--- src/rtl/pc_attack_engine.sv ---
// Computer-side attack engine: picks a not-yet-attacked cell on the player's board,
// records HIT/MISS, tracks the remaining player ships and pulses pc_move once per PC turn.
module pc_attack_engine #(
    parameter logic [7:0] LFSR_SEED   = 8'hA5,
    parameter int         MAX_TRIES   = 16,
    parameter int         BOARD_CELLS = 25
) (
    input  logic       clk,
    input  logic       rst,
    input  logic       pc_turn_State,
    input  logic       load_ships,
    input  logic [2:0] ships_init,
    output logic [4:0] board_rd_addr,
    input  logic [1:0] board_rd_data,
    output logic       board_wr_en,
    output logic [4:0] board_wr_addr,
    output logic [1:0] board_wr_data,
    output logic       pc_move,
    output logic [2:0] player_ships,
    output logic [4:0] last_addr,
    output logic       last_hit,
    output logic       busy
);

    typedef enum logic [3:0] {
        S_IDLE,
        S_PICK,
        S_WAIT,
        S_EVAL,
        S_SCAN_WAIT,
        S_SCAN_EVAL,
        S_WRITE,
        S_DONE,
        S_HOLD
    } state_t;

    localparam logic [4:0] LAST_CELL = 5'(BOARD_CELLS - 1);
    localparam logic [7:0] MAX_T     = 8'(MAX_TRIES);

    state_t     state_q, state_d;
    logic [7:0] lfsr_q, lfsr_d;
    logic [7:0] tries_q, tries_d;
    logic [4:0] rd_addr_q, rd_addr_d;
    logic       ship_q, ship_d;
    logic [2:0] ships_q, ships_d;
    logic [4:0] last_addr_q, last_addr_d;
    logic       last_hit_q, last_hit_d;
    logic [4:0] cand;

    assign cand = lfsr_q[4:0];

    always_ff @(posedge clk or negedge rst) begin
        if (!rst) begin
            state_q     <= S_IDLE;
            lfsr_q      <= LFSR_SEED;
            tries_q     <= 8'd0;
            rd_addr_q   <= 5'd0;
            ship_q      <= 1'b0;
            ships_q     <= 3'd0;
            last_addr_q <= 5'd0;
            last_hit_q  <= 1'b0;
        end else begin
            state_q     <= state_d;
            lfsr_q      <= lfsr_d;
            tries_q     <= tries_d;
            rd_addr_q   <= rd_addr_d;
            ship_q      <= ship_d;
            ships_q     <= ships_d;
            last_addr_q <= last_addr_d;
            last_hit_q  <= last_hit_d;
        end
    end

    always_comb begin
        state_d     = state_q;
        // Free-running so that the chosen cell depends on when the turn starts.
        lfsr_d      = {lfsr_q[6:0], lfsr_q[7] ^ lfsr_q[5] ^ lfsr_q[4] ^ lfsr_q[3]};
        tries_d     = tries_q;
        rd_addr_d   = rd_addr_q;
        ship_d      = ship_q;
        ships_d     = ships_q;
        last_addr_d = last_addr_q;
        last_hit_d  = last_hit_q;

        case (state_q)
            S_IDLE: begin
                if (load_ships) begin
                    ships_d     = ships_init;
                    last_addr_d = 5'd0;
                    last_hit_d  = 1'b0;
                end
                if (pc_turn_State && ships_q != 3'd0) begin
                    tries_d = 8'd0;
                    state_d = S_PICK;
                end
            end
            S_PICK: begin
                if (tries_q >= MAX_T) begin
                    rd_addr_d = 5'd0;
                    state_d   = S_SCAN_WAIT;
                end else if (cand > LAST_CELL) begin
                    tries_d = tries_q + 8'd1;
                end else begin
                    rd_addr_d = cand;
                    state_d   = S_WAIT;
                end
            end
            S_WAIT: state_d = S_EVAL;
            S_EVAL: begin
                if (!board_rd_data[1]) begin
                    ship_d  = board_rd_data[0];
                    state_d = S_WRITE;
                end else begin
                    tries_d = tries_q + 8'd1;
                    if (tries_q + 8'd1 >= MAX_T) begin
                        rd_addr_d = 5'd0;
                        state_d   = S_SCAN_WAIT;
                    end else begin
                        state_d = S_PICK;
                    end
                end
            end
            S_SCAN_WAIT: state_d = S_SCAN_EVAL;
            S_SCAN_EVAL: begin
                if (!board_rd_data[1]) begin
                    ship_d  = board_rd_data[0];
                    state_d = S_WRITE;
                end else if (rd_addr_q == LAST_CELL) begin
                    // Board fully attacked: finish the turn without writing.
                    state_d = S_DONE;
                end else begin
                    rd_addr_d = rd_addr_q + 5'd1;
                    state_d   = S_SCAN_WAIT;
                end
            end
            S_WRITE: begin
                last_addr_d = rd_addr_q;
                last_hit_d  = ship_q;
                if (ship_q && ships_q != 3'd0) ships_d = ships_q - 3'd1;
                state_d = S_DONE;
            end
            S_DONE: state_d = S_HOLD;
            S_HOLD: begin
                if (!pc_turn_State) state_d = S_IDLE;
            end
            default: state_d = S_IDLE;
        endcase
    end

    assign board_rd_addr = rd_addr_q;
    assign board_wr_en   = (state_q == S_WRITE);
    assign board_wr_addr = board_wr_en ? rd_addr_q : 5'd0;
    assign board_wr_data = board_wr_en ? {1'b1, ship_q} : 2'b00;
    assign pc_move       = (state_q == S_DONE);
    assign player_ships  = ships_q;
    assign last_addr     = last_addr_q;
    assign last_hit      = last_hit_q;
    assign busy          = (state_q != S_IDLE) && (state_q != S_HOLD);

endmodule

--- config.mk ---
export PLATFORM = ihp-sg13g2
export DESIGN_NAME = pc_attack_engine
export DESIGN_NICKNAME = d
export VERILOG_FILES = /design/src/rtl/pc_attack_engine.sv
export SDC_FILE = /design/constraint.sdc
export NUM_CORES = 1
export LEC_CHECK = 0
export ABC_CLOCK_PERIOD_IN_PS = 1320
export BUFFER_PORTS_ARGS = -buffer_cell sg13g2_buf_2
export CAP_MARGIN = 20
export CORE_MARGIN = 25
export CORE_UTILIZATION = 40
export DETAILED_ROUTE_END_ITERATION = 10
export MAX_ROUTING_LAYER = Metal4
export PLACE_DENSITY = 0.68
export RECOVER_POWER = 100
export SLEW_MARGIN = 20
export SYNTH_ARGS = -nofsm -noshare
export SYNTH_HDL_FRONTEND = slang
export SYNTH_SLANG_ARGS = --single-unit
--- constraint.sdc ---
create_clock -name clk -period 1.32 [get_ports clk]
set_input_delay 0.264 -clock clk [delete_from_list [all_inputs] [get_ports clk]]
set_output_delay 0.264 -clock clk [all_outputs]
set_load 0.02 [all_outputs]
==> impl_metrics.csv, run 1 <==
group,metric,value,unit
floorplanning,rows,24,
final_layout,drive_gt1_share,13.7,%
grt,antenna_found_initial,0,
final_layout,final_nets,313,
yosys,yosys.area.top_type,"dfrbpq_1",
pwr,ir_drop,0.00783,V
final_layout,fin_util,49.0,%
routing,antenna_left,0,
routing,first_pass_iters,4,
floorplanning,core,8620,um2
yosys,synth-seq-area-share,47.0,%
placement,place_ws,0.0887,ns
yosys,synthCells,240,
yosys,synth_area,3650,um2
floorplanning,chipHeight,146,um
final_layout,syn_to_final_growth,15.8,%
yosys,synth-warning-count,1,
floorplanning,dieArea,21200,um2
critical_path,cp.arrival,1.33,ns
grt,grt_usage,6.67,%
critical_path,cp-end-kind,"flop",
final_layout,n_fill_cell,541,
cts,numCtsBuffers,9,
grt,grt_overflow,0,
grt,grt_pass1_wl,11.6,mm
sta,worstMarginPinSlew,0.232,ns
pwr,pwr-share-clk,12.2,%
sta,post-route-min-period,1.23,ns
flow_run,cap_violations,0,
cts,cts_tree,"done",
critical_path,cp_max_fo,6,
routing,num_vias,1846,
pwr,power,4.24,mW
yosys,syn-num-nets,249,
cts,cts_sinks,35,
pwr,netSwitchingFraction,34.2,%
yosys,avgSynthCellArea,15.2,um2
pwr,combinationalPowerShare,38.7,%
routing,via_per_inst,6.01,
yosys,synthDominantCellAreaShare,47.0,%
routing,drtIter0Drc,99,
sta,fin_worst_skew,0.00514,ns
sta,max_freq,811,MHz
floorplanning,ios,33,
pwr,p_int,2.79,mW
placement,port_buffers,32,
yosys,synth_most_common_cell,"dfrbpq_1",
sta,setup_viol,0,
cts,clock_latency,0.23,ns
yosys,synth-seq-cells,35,
sta,rsz0062_at_grt,"no",
sta,drv_fanout,0,
sta,slew_headroom,90.8,%
routing,wire_per_inst,23.3,um
critical_path,crit_required,1.42,ns
floorplanning,die_w,146,um
sta,worst_slack,0.0869,ns
sta,whs,0.227,ns
sta,drv_slew,0,
sta,setup_tns,0,ns
placement,globalplace.congestion,0.607,
placement,dp_hpwl,5.74,mm
yosys,synth_common_cells,"35 x dfrbpq_1, 25 x inv_1, 24 x nand3_1",
routing,drc_errors,0,
grt,grt_max_degree,9,
pwr,p_seq_share,49.1,%
yosys,synthTopCellsByArea,"dfrbpq_1 47%, nand3_1 6.0%, o21ai_1 4.7%, inv_1 3.7%, a21oi_1 3.7%",
critical_path,critical_path_class,"reg -> reg",
floorplanning,taps,0,
grt,grt_pass1_vias,1880,
cts,cts_setup_buffers,0,
final_layout,antenna_cells,0,
worst_hold_path,hp-class,"in -> reg",
yosys,synth_cell_types,31,
cts,htree_levels,3,
critical_path,cp-start-kind,"flop",
sta,fin_crit_sh,93.4,%
pwr,switching_power,1.45,mW
sta,finalHoldViolations,0,
cts,cts.path.max_buffers,2,
cts,ctsRootBufferMaster,"buf_4",
cts,clk_pin_slew_worst_paths,0.04,ns
yosys,synth_ff_type,"dfrbpq_1",
routing,wl,7.17,mm
floorplanning,start_util,42.3,%
outcome,outcome,"complete, no violations",
pwr,p_leak,289,nW
pwr,cellPowerDensity,1000,nW/um2
worst max-delay path: stages, from the launching register on:
cell and delay [ns]:
dfrbpq_1 0.24, and4_1 0.20, nand3b_1 0.09, nand4_1 0.15, nand3b_1 0.19, buf_1 0.14, o21ai_1 0.10
stage by stage:
stage,cells,area [um2]
4_1_cts,307,4250
2_1_floorplan,240,3650
3_3_place_gp,293,4070
3_5_place_dp,293,4070
5_1_grt,307,4230
6_report,307,4230
cell usage in the layout (no fill, tap or decap), types with 12 or more instances in the layout:
master and instances:
nand2_1 17, o21ai_1 19, dfrbpq_1 34, nand3_1 24, buf_1 44, inv_1 29
nor2_1 17, and2_1 12, a21oi_1 15, buf_2 18
routing by layer:
layer,GRT usage [%],vias up,wire [um]
Metal5,-,-,0
Metal4,0,0,211
Metal3,7.92,38,3100
Metal2,11.7,816,3860
Metal1,-,992,-
path summary, 6_finish.rpt:
path / startpoint / end / slack (ns) / cells past startpoint
max in group asynchronous: rst / player_ships[2]$_DFFE_PN0P_ / 0.66 / 2
worst max-delay path: tries_q[0]$_DFFE_PN0P_ / board_rd_addr[3]$_DFFE_PN0P_ / 0.09 / 6
worst max register to register: tries_q[0]$_DFFE_PN0P_ / board_rd_addr[3]$_DFFE_PN0P_ / 0.09 / 6
worst min register to register: lfsr_q[6]$_DFF_PN0_ / lfsr_q[7]$_DFF_PN1_ / 0.23 / 1
worst min-delay path: board_rd_data[0] / ship_q$_DFFE_PN0P_ / 0.23 / 2
min in group asynchronous: rst / state_q[1]$_DFFE_PN0P_ / 0.36 / 1
cell type report:
cell class,instances,area [um2],share of cell area [%]
inverters,25,138,3.26
clock buffers,9,131,3.09
flip-flops and latches,35,1720,40.6
repair buffers,64,530,12.5
clock inverters,5,27.2,0.644
multi-input cells,169,1680,39.8
state kept, by name (all words and copies together), names as in the netlist:
signal / cells
board_rd_addr: 5
last_addr: 5
tries_q: 8
player_ships: 3
lfsr_q: 8
ship_q: 1
state_q: 4
last_hit: 1
logic make-up (layout without fill, tap and decap cells):
group	Yosys count	count (layout)	synth area share [%]
compound gates	52	52	14.3
mux	5	5	2.59
flops	35	35	47.0
xor+xnor	3	3	1.19
simple gates	109	109	27.5
buf+inv	36	103	7.46
power groups by stage:
| stage | clock network, mW | logic, mW | registers, mW |
|---|---|---|---|
| floorplan | 0 | 1.04 | 2.15 |
| global placement | 0 | 1.63 | 2.09 |
| detailed placement | 0 | 1.65 | 2.10 |
| CTS | 0.530 | 1.68 | 2.08 |
| global route | 0.574 | 1.83 | 2.12 |
| finish | 0.518 | 1.64 | 2.08 |
timing repair:
item                                    CTS  global route
resized for setup                         3             4
pin swaps                                 0             2
hold buffers                              0             0
endpoints found under the setup margin    8            12
Note: power is estimated with default switching activity, not from simulation.
==> inputs of run 2 (changes only) <==
- CELL_PAD_IN_SITES_DETAIL_PLACEMENT: default -> 0
- CELL_PAD_IN_SITES_GLOBAL_PLACEMENT: default -> 1
- PLACE_DENSITY: 0.68 -> 0.83
==> run 2 against run 1 <==
Effect of this change:
- via count grew 2.4%
- first-iteration DRC count grew 1.0%
- core utilization grew 0.51 points
- register-to-register slack is essentially flat
- highest routed layer unchanged
- global-route usage grew 0.097 points
- non-clock buffer count grew 5
- largest cell class unchanged
- clock power grew 2%
- design area grew 1.0%
- die area is the same
- worst setup slack lost 0.00064 ns
- wire length grew 4.8%
==> impl_metrics.csv, run 2 (synthesis results as in run 1) <==
group,metric,value,unit
outcome,outcome,"complete, no violations",
flow_run,cap_violations,0,
sta,post-route-min-period,1.23,ns
placement,globalplace.congestion,0.605,
critical_path,path_cells,"nor4_2 -> nand3_1 -> a221oi_1 -> buf_2 -> buf_2 -> nand2_1 -> a21o_1",
floorplanning,chipHeight,146,um
sta,whs,0.227,ns
final_layout,final_common_cell,"buf_1",
cts,cts_sinks,35,
final_layout,layout.cells.non_filler,312,
routing,drc_errors,0,
floorplanning,ios,33,
sta,slew_headroom,91.4,%
pwr,switching_power,1.48,mW
grt,grt_pass1_wl,11.6,mm
sta,drv_slew,0,
routing,antenna_left,0,
placement,port_buffers,32,
pwr,p_int,2.82,mW
pwr,netSwitchingFraction,34.4,%
pwr,ir_drop,0.00922,V
final_layout,n_fill_cell,530,
floorplanning,start_util,42.3,%
sta,finalHoldViolations,0,
placement,place_area,4060,um2
critical_path,cp.arrival,1.35,ns
sta,drv_fanout,0,
cts,cts_tree,"done",
grt,antenna_found_initial,0,
critical_path,crit_top_cell,"buf_2",
placement,dp_hpwl,5.89,mm
final_layout,final_nets,318,
floorplanning,rows,24,
cts,clock_latency,0.23,ns
routing,drtIter0Drc,100,
grt,grt_usage,6.77,%
pwr,p_leak,288,nW
critical_path,cp-end-kind,"flop",
floorplanning,core,8620,um2
cts,ctsRootBufferMaster,"buf_4",
grt,grt_max_degree,9,
pwr,pwr-share-clk,12.2,%
routing,first_pass_iters,4,
grt,grt_overflow,0,
cts,htree_levels,3,
grt,grt_pass1_vias,1833,
floorplanning,dieArea,21200,um2
pwr,p_seq_share,48.9,%
final_layout,top_regs,"lfsr_q x8, tries_q x8",
pwr,power,4.30,mW
routing,wire_per_inst,24.1,um
sta,worstMarginPinSlew,0.216,ns
pwr,combinationalPowerShare,38.9,%
cts,holdBufCountCts,0,
worst_hold_path,hp-class,"reg -> reg",
sta,max_freq,811,MHz
sta,fin_crit_sh,93.5,%
final_layout,antenna_cells,0,
routing,via_per_inst,6.06,
critical_path,cp-start-kind,"flop",
final_layout,final_area,4270,um2
cts,numCtsBuffers,9,
critical_path,critPathMaxStageDelay,0.23,ns
critical_path,crit_required,1.43,ns
critical_path,critical_path_class,"reg -> reg",
final_layout,final_cell_mix,"41 x buf_1, 31 x dfrbpq_1, 29 x inv_1",
cts,clk_pin_slew_worst_paths,0.04,ns
placement,dpl.cell_count,294,
final_layout,drive_gt1_share,16.7,%
critical_path,cp_max_fo,6,
sta,setup_tns,0,ns
critical_path,worst_path_max_delay_cell,"dfrbpq_1",
cts,cts.path.max_buffers,2,
final_layout,syn_to_final_growth,17.0,%
sta,setup_viol,0,
sta,fin_worst_skew,0.00467,ns
pwr,cellPowerDensity,1010,nW/um2
floorplanning,taps,0,
floorplanning,die_w,146,um
routing,num_vias,1890,
routing,wl,7.51,mm
[run 2: changes by cell type in the layout (fill, tap and decap cells not counted)]
| cell | change |
|---|---|
| buf_8 | -1 |
| nor2b_1 | +1 |
| buf_1 | -3 |
| buf_2 | +8 |
| dfrbpq_2 | +3 |
| nor2b_2 | -1 |
| dfrbpq_1 | -3 |
| buf_4 | +1 |
[run 2: per-stage QoR]
stage	util (%)	worst slack (ns)
after CTS	49.1	0.0128
after floorplan	-	0.0129
final	49.5	0.0862
after global placement	47.1	0.0843
after global routing	49.5	-0.00726
after detailed placement	47.1	0.0614
[run 2: power groups by stage]
stage	combinational [mW]	clock [mW]	sequential, mW
final	1.67	0.526	2.10
after floorplan	1.04	0	2.15
after global placement	1.62	0	2.09
after CTS	1.66	0.534	2.10
after detailed placement	1.64	0	2.11
after global routing	1.86	0.582	2.14
[run 2: path summary, 6_finish.rpt]
path,startpoint,endpoint,slack [ns],cells past startpoint
min in group asynchronous,rst,last_hit$_DFFE_PN0P_,0.44,2
max in group asynchronous,rst,tries_q[3]$_DFFE_PN0P_,0.69,2
max,tries_q[7]$_DFFE_PN0P_,tries_q[7]$_DFFE_PN0P_,0.09,7
min,lfsr_q[6]$_DFF_PN0_,lfsr_q[7]$_DFF_PN1_,0.23,1
min reg2reg,lfsr_q[6]$_DFF_PN0_,lfsr_q[7]$_DFF_PN1_,0.23,1
max reg2reg,tries_q[7]$_DFFE_PN0P_,tries_q[7]$_DFFE_PN0P_,0.09,7
[run 2: worst max-delay path, delay by kind of cell, from the launching register on]
kind                   cells  cell delay, ns
buffers and inverters      2            0.23
DFF                        1            0.23
AOI/OAI and AO/OA          2            0.30
and+or+nand+nor            3            0.37
[run 2: final cells by class]
| cell class | count | area, um2 | share of cell area (%) |
|---|---|---|---|
| clock inverter | 5 | 27.2 | 0.637 |
| timing repair buffer | 69 | 572 | 13.4 |
| inverter | 25 | 138 | 3.23 |
| multi-input combinational | 169 | 1680 | 39.4 |
| sequential | 35 | 1720 | 40.3 |
| clock buffer | 9 | 131 | 3.06 |
[run 2: metal layers]
metal	track usage [%]	vias to the layer above	wire length, um
Metal3	7.47	40	3210
Metal2	12.6	850	4160
Metal1	-	1000	-
Metal4	0	0	138
Metal5	-	-	0
[run 2: what timing repair did]
action                                  4_1_cts  5_1_grt
pin swaps                                     1        0
endpoints found under the setup margin       10       15
setup buffers                                 0        4
resized for setup                             5        9
==> inputs of run 3 (changes only) <==
- ABC_CLOCK_PERIOD_IN_PS: 1320 -> 1500
- CTS_CLUSTER_DIAMETER: default -> 40
- PLACE_DENSITY: 0.83 -> 0.8
- clock period: 1.32 -> 1.5 ns (I/O delays scaled with it)
==> run 3 against run 2 <==
Effect of this change:
- design area down 4.0%
- final cell count fell by 4.5%
- core utilization down 2.0 points
- clock skew grew 0.00067 ns
- sequential power is 11% lower
- wire length shrank 4.5%
- sequential cell count stayed put
- power fell by 15%
- worst setup slack better by 0.057 ns
- combinational power is 21% lower
- clock-buffer cell count unchanged
- register-to-register slack better by 0.06 ns
- critical path type is now reg -> out
- critical endpoint is now board_wr_addr[0]
==> impl_metrics.csv, run 3 (synthesis results as in run 1) <==
group,metric,value,unit
routing,drtIter0Drc,132,
critical_path,critical_path.top_delay_family,"simple AND/OR/NAND/NOR gates",
cts,numCtsBuffers,9,
critical_path,path_cells,"or2_1 -> buf_1 -> nor3_1 -> buf_2",
sta,slew_headroom,90.1,%
final_layout,fin_util,47.6,%
routing,wl,7.17,mm
sta,finalHoldViolations,0,
floorplanning,chipHeight,146,um
pwr,ir_drop,0.00674,V
floorplanning,core,8620,um2
final_layout,antenna_cells,0,
floorplanning,dieArea,21200,um2
critical_path,cp-end-kind,"output port",
placement,port_buffers,32,
sta,setup_viol,0,
final_layout,seq_area,1710,um2
grt,antenna_found_initial,0,
routing,metal2Wirelength,3.68,mm
placement,globalplace.congestion,0.609,
pwr,cellPowerDensity,887,nW/um2
cts,cts_sinks,35,
floorplanning,rows,24,
pwr,power,3.64,mW
routing,antenna_left,0,
grt,grt_overflow,0,
grt,grt_pass1_vias,1911,
critical_path,worst_path_max_delay_cell,"dfrbpq_1",
worst_hold_path,hp-class,"reg -> reg",
floorplanning,taps,0,
floorplanning,die_w,146,um
final_layout,final_cell_mix,"43 x buf_1, 35 x dfrbpq_1, 29 x inv_1",
sta,drv_slew,0,
final_layout,drive_gt1_share,10.1,%
final_layout,n_fill_cell,529,
critical_path,crit_required,1.20,ns
sta,max_freq,737,MHz
cts,cts_setup_buffers,0,
routing,route.metal4.wl,199,um
grt,grt_max_degree,9,
critical_path,critical_path_class,"reg -> out",
cts,cts_tree,"done",
final_layout,multi_input_area,1670,um2
critical_path,critPathMaxStageDelay,0.23,ns
pwr,p_leak,298,nW
final_layout,final_area,4100,um2
placement,dp_hpwl,5.64,mm
outcome,outcome,"complete, no violations",
final_layout,final_common_cell,"buf_1",
cts,htree_levels,3,
flow_run,cap_violations,0,
routing,num_vias,1812,
cts,ctsRootBufferMaster,"buf_4",
placement,place_area,3970,um2
sta,rsz0062_at_grt,"no",
sta,fin_crit_sh,90.5,%
routing,metal3_wirelength,3.29,mm
sta,post-route-min-period,1.36,ns
placement,place_ws,0.129,ns
grt,grt_usage,6.91,%
floorplanning,ios,33,
critical_path,cp-start-kind,"flop",
routing,wire_per_inst,24.1,um
floorplanning,start_util,42.3,%
final_layout,final_nets,304,
cts,holdBufCountCts,0,
cts,clock_latency,0.23,ns
routing,drc_errors,0,
final_layout,top_regs,"lfsr_q x8, tries_q x8",
sta,setup_tns,0,ns
sta,worstMarginPinSlew,0.248,ns
grt,grt_pass1_wl,11.9,mm
routing,via_per_inst,6.08,
final_layout,syn_to_final_growth,12.4,%
sta,drv_fanout,0,
critical_path,cp_max_fo,7,
critical_path,path_buf_inv,2,
sta,worst_slack,0.143,ns
critical_path,cp.arrival,1.06,ns
cts,cts.path.max_buffers,2,
routing,first_pass_iters,4,
sta,fin_worst_skew,0.00534,ns
cts,clk_pin_slew_worst_paths,0.04,ns
-- run 3: cell types whose count changed in the layout (fill, tap and decap cells not counted), sizes merged --
cell and change:
buf -14
-- run 3: final timing paths --
check / end / slack [ns] / depth (start not counted) / from
setup / recovery: board_wr_addr[0] / 0.14 / 4 / state_q[3]$_DFFE_PN0P_
hold / removal: lfsr_q[7]$_DFF_PN1_ / 0.23 / 1 / lfsr_q[6]$_DFF_PN0_
setup reg to reg: tries_q[2]$_DFFE_PN0P_ / 0.15 / 6 / tries_q[5]$_DFFE_PN0P_
hold reg to reg: lfsr_q[7]$_DFF_PN1_ / 0.23 / 1 / lfsr_q[6]$_DFF_PN0_
max in group asynchronous: ship_q$_DFFE_PN0P_ / 0.79 / 2 / rst
min in group asynchronous: last_addr[3]$_DFFE_PN0P_ / 0.40 / 1 / rst
-- run 3: metal layers --
metal   vias to the layer above  global-route usage (%)  share of wire, %
Metal4                        0                       0               2.8
Metal5                        -                       -                 0
Metal3                       41                    8.16                46
Metal1                      972                       -                 -
Metal2                      799                    12.2                51
-- run 3: metrics by stage --
stage	instances	hold WS [ns]
4_1_cts	298	0.233
3_5_place_dp	284	0.217
5_1_grt	298	0.237
2_1_floorplan	240	0.212
3_3_place_gp	284	0.215
6_report	298	0.230
-- run 3: cell type report --
cell class / count / area share [%]
Timing Repair Buffer: 55 / 10.3
Clock buffer: 9 / 3.19
Inverter: 25 / 3.36
Multi-Input combinational cell: 169 / 40.7
Sequential cell: 35 / 41.8
Clock inverter: 5 / 0.664
-- run 3: repair_timing --
item	4_1_cts	5_1_grt
setup endpoints to repair	2	5
gates resized for setup	1	4
endpoints found under the hold margin	0	0
-- run 3: power breakdown --
group | switching (mW) | internal, mW
Clock | 0.228 | 0.230
Sequential | 0.206 | 1.65
Combinational | 0.820 | 0.503
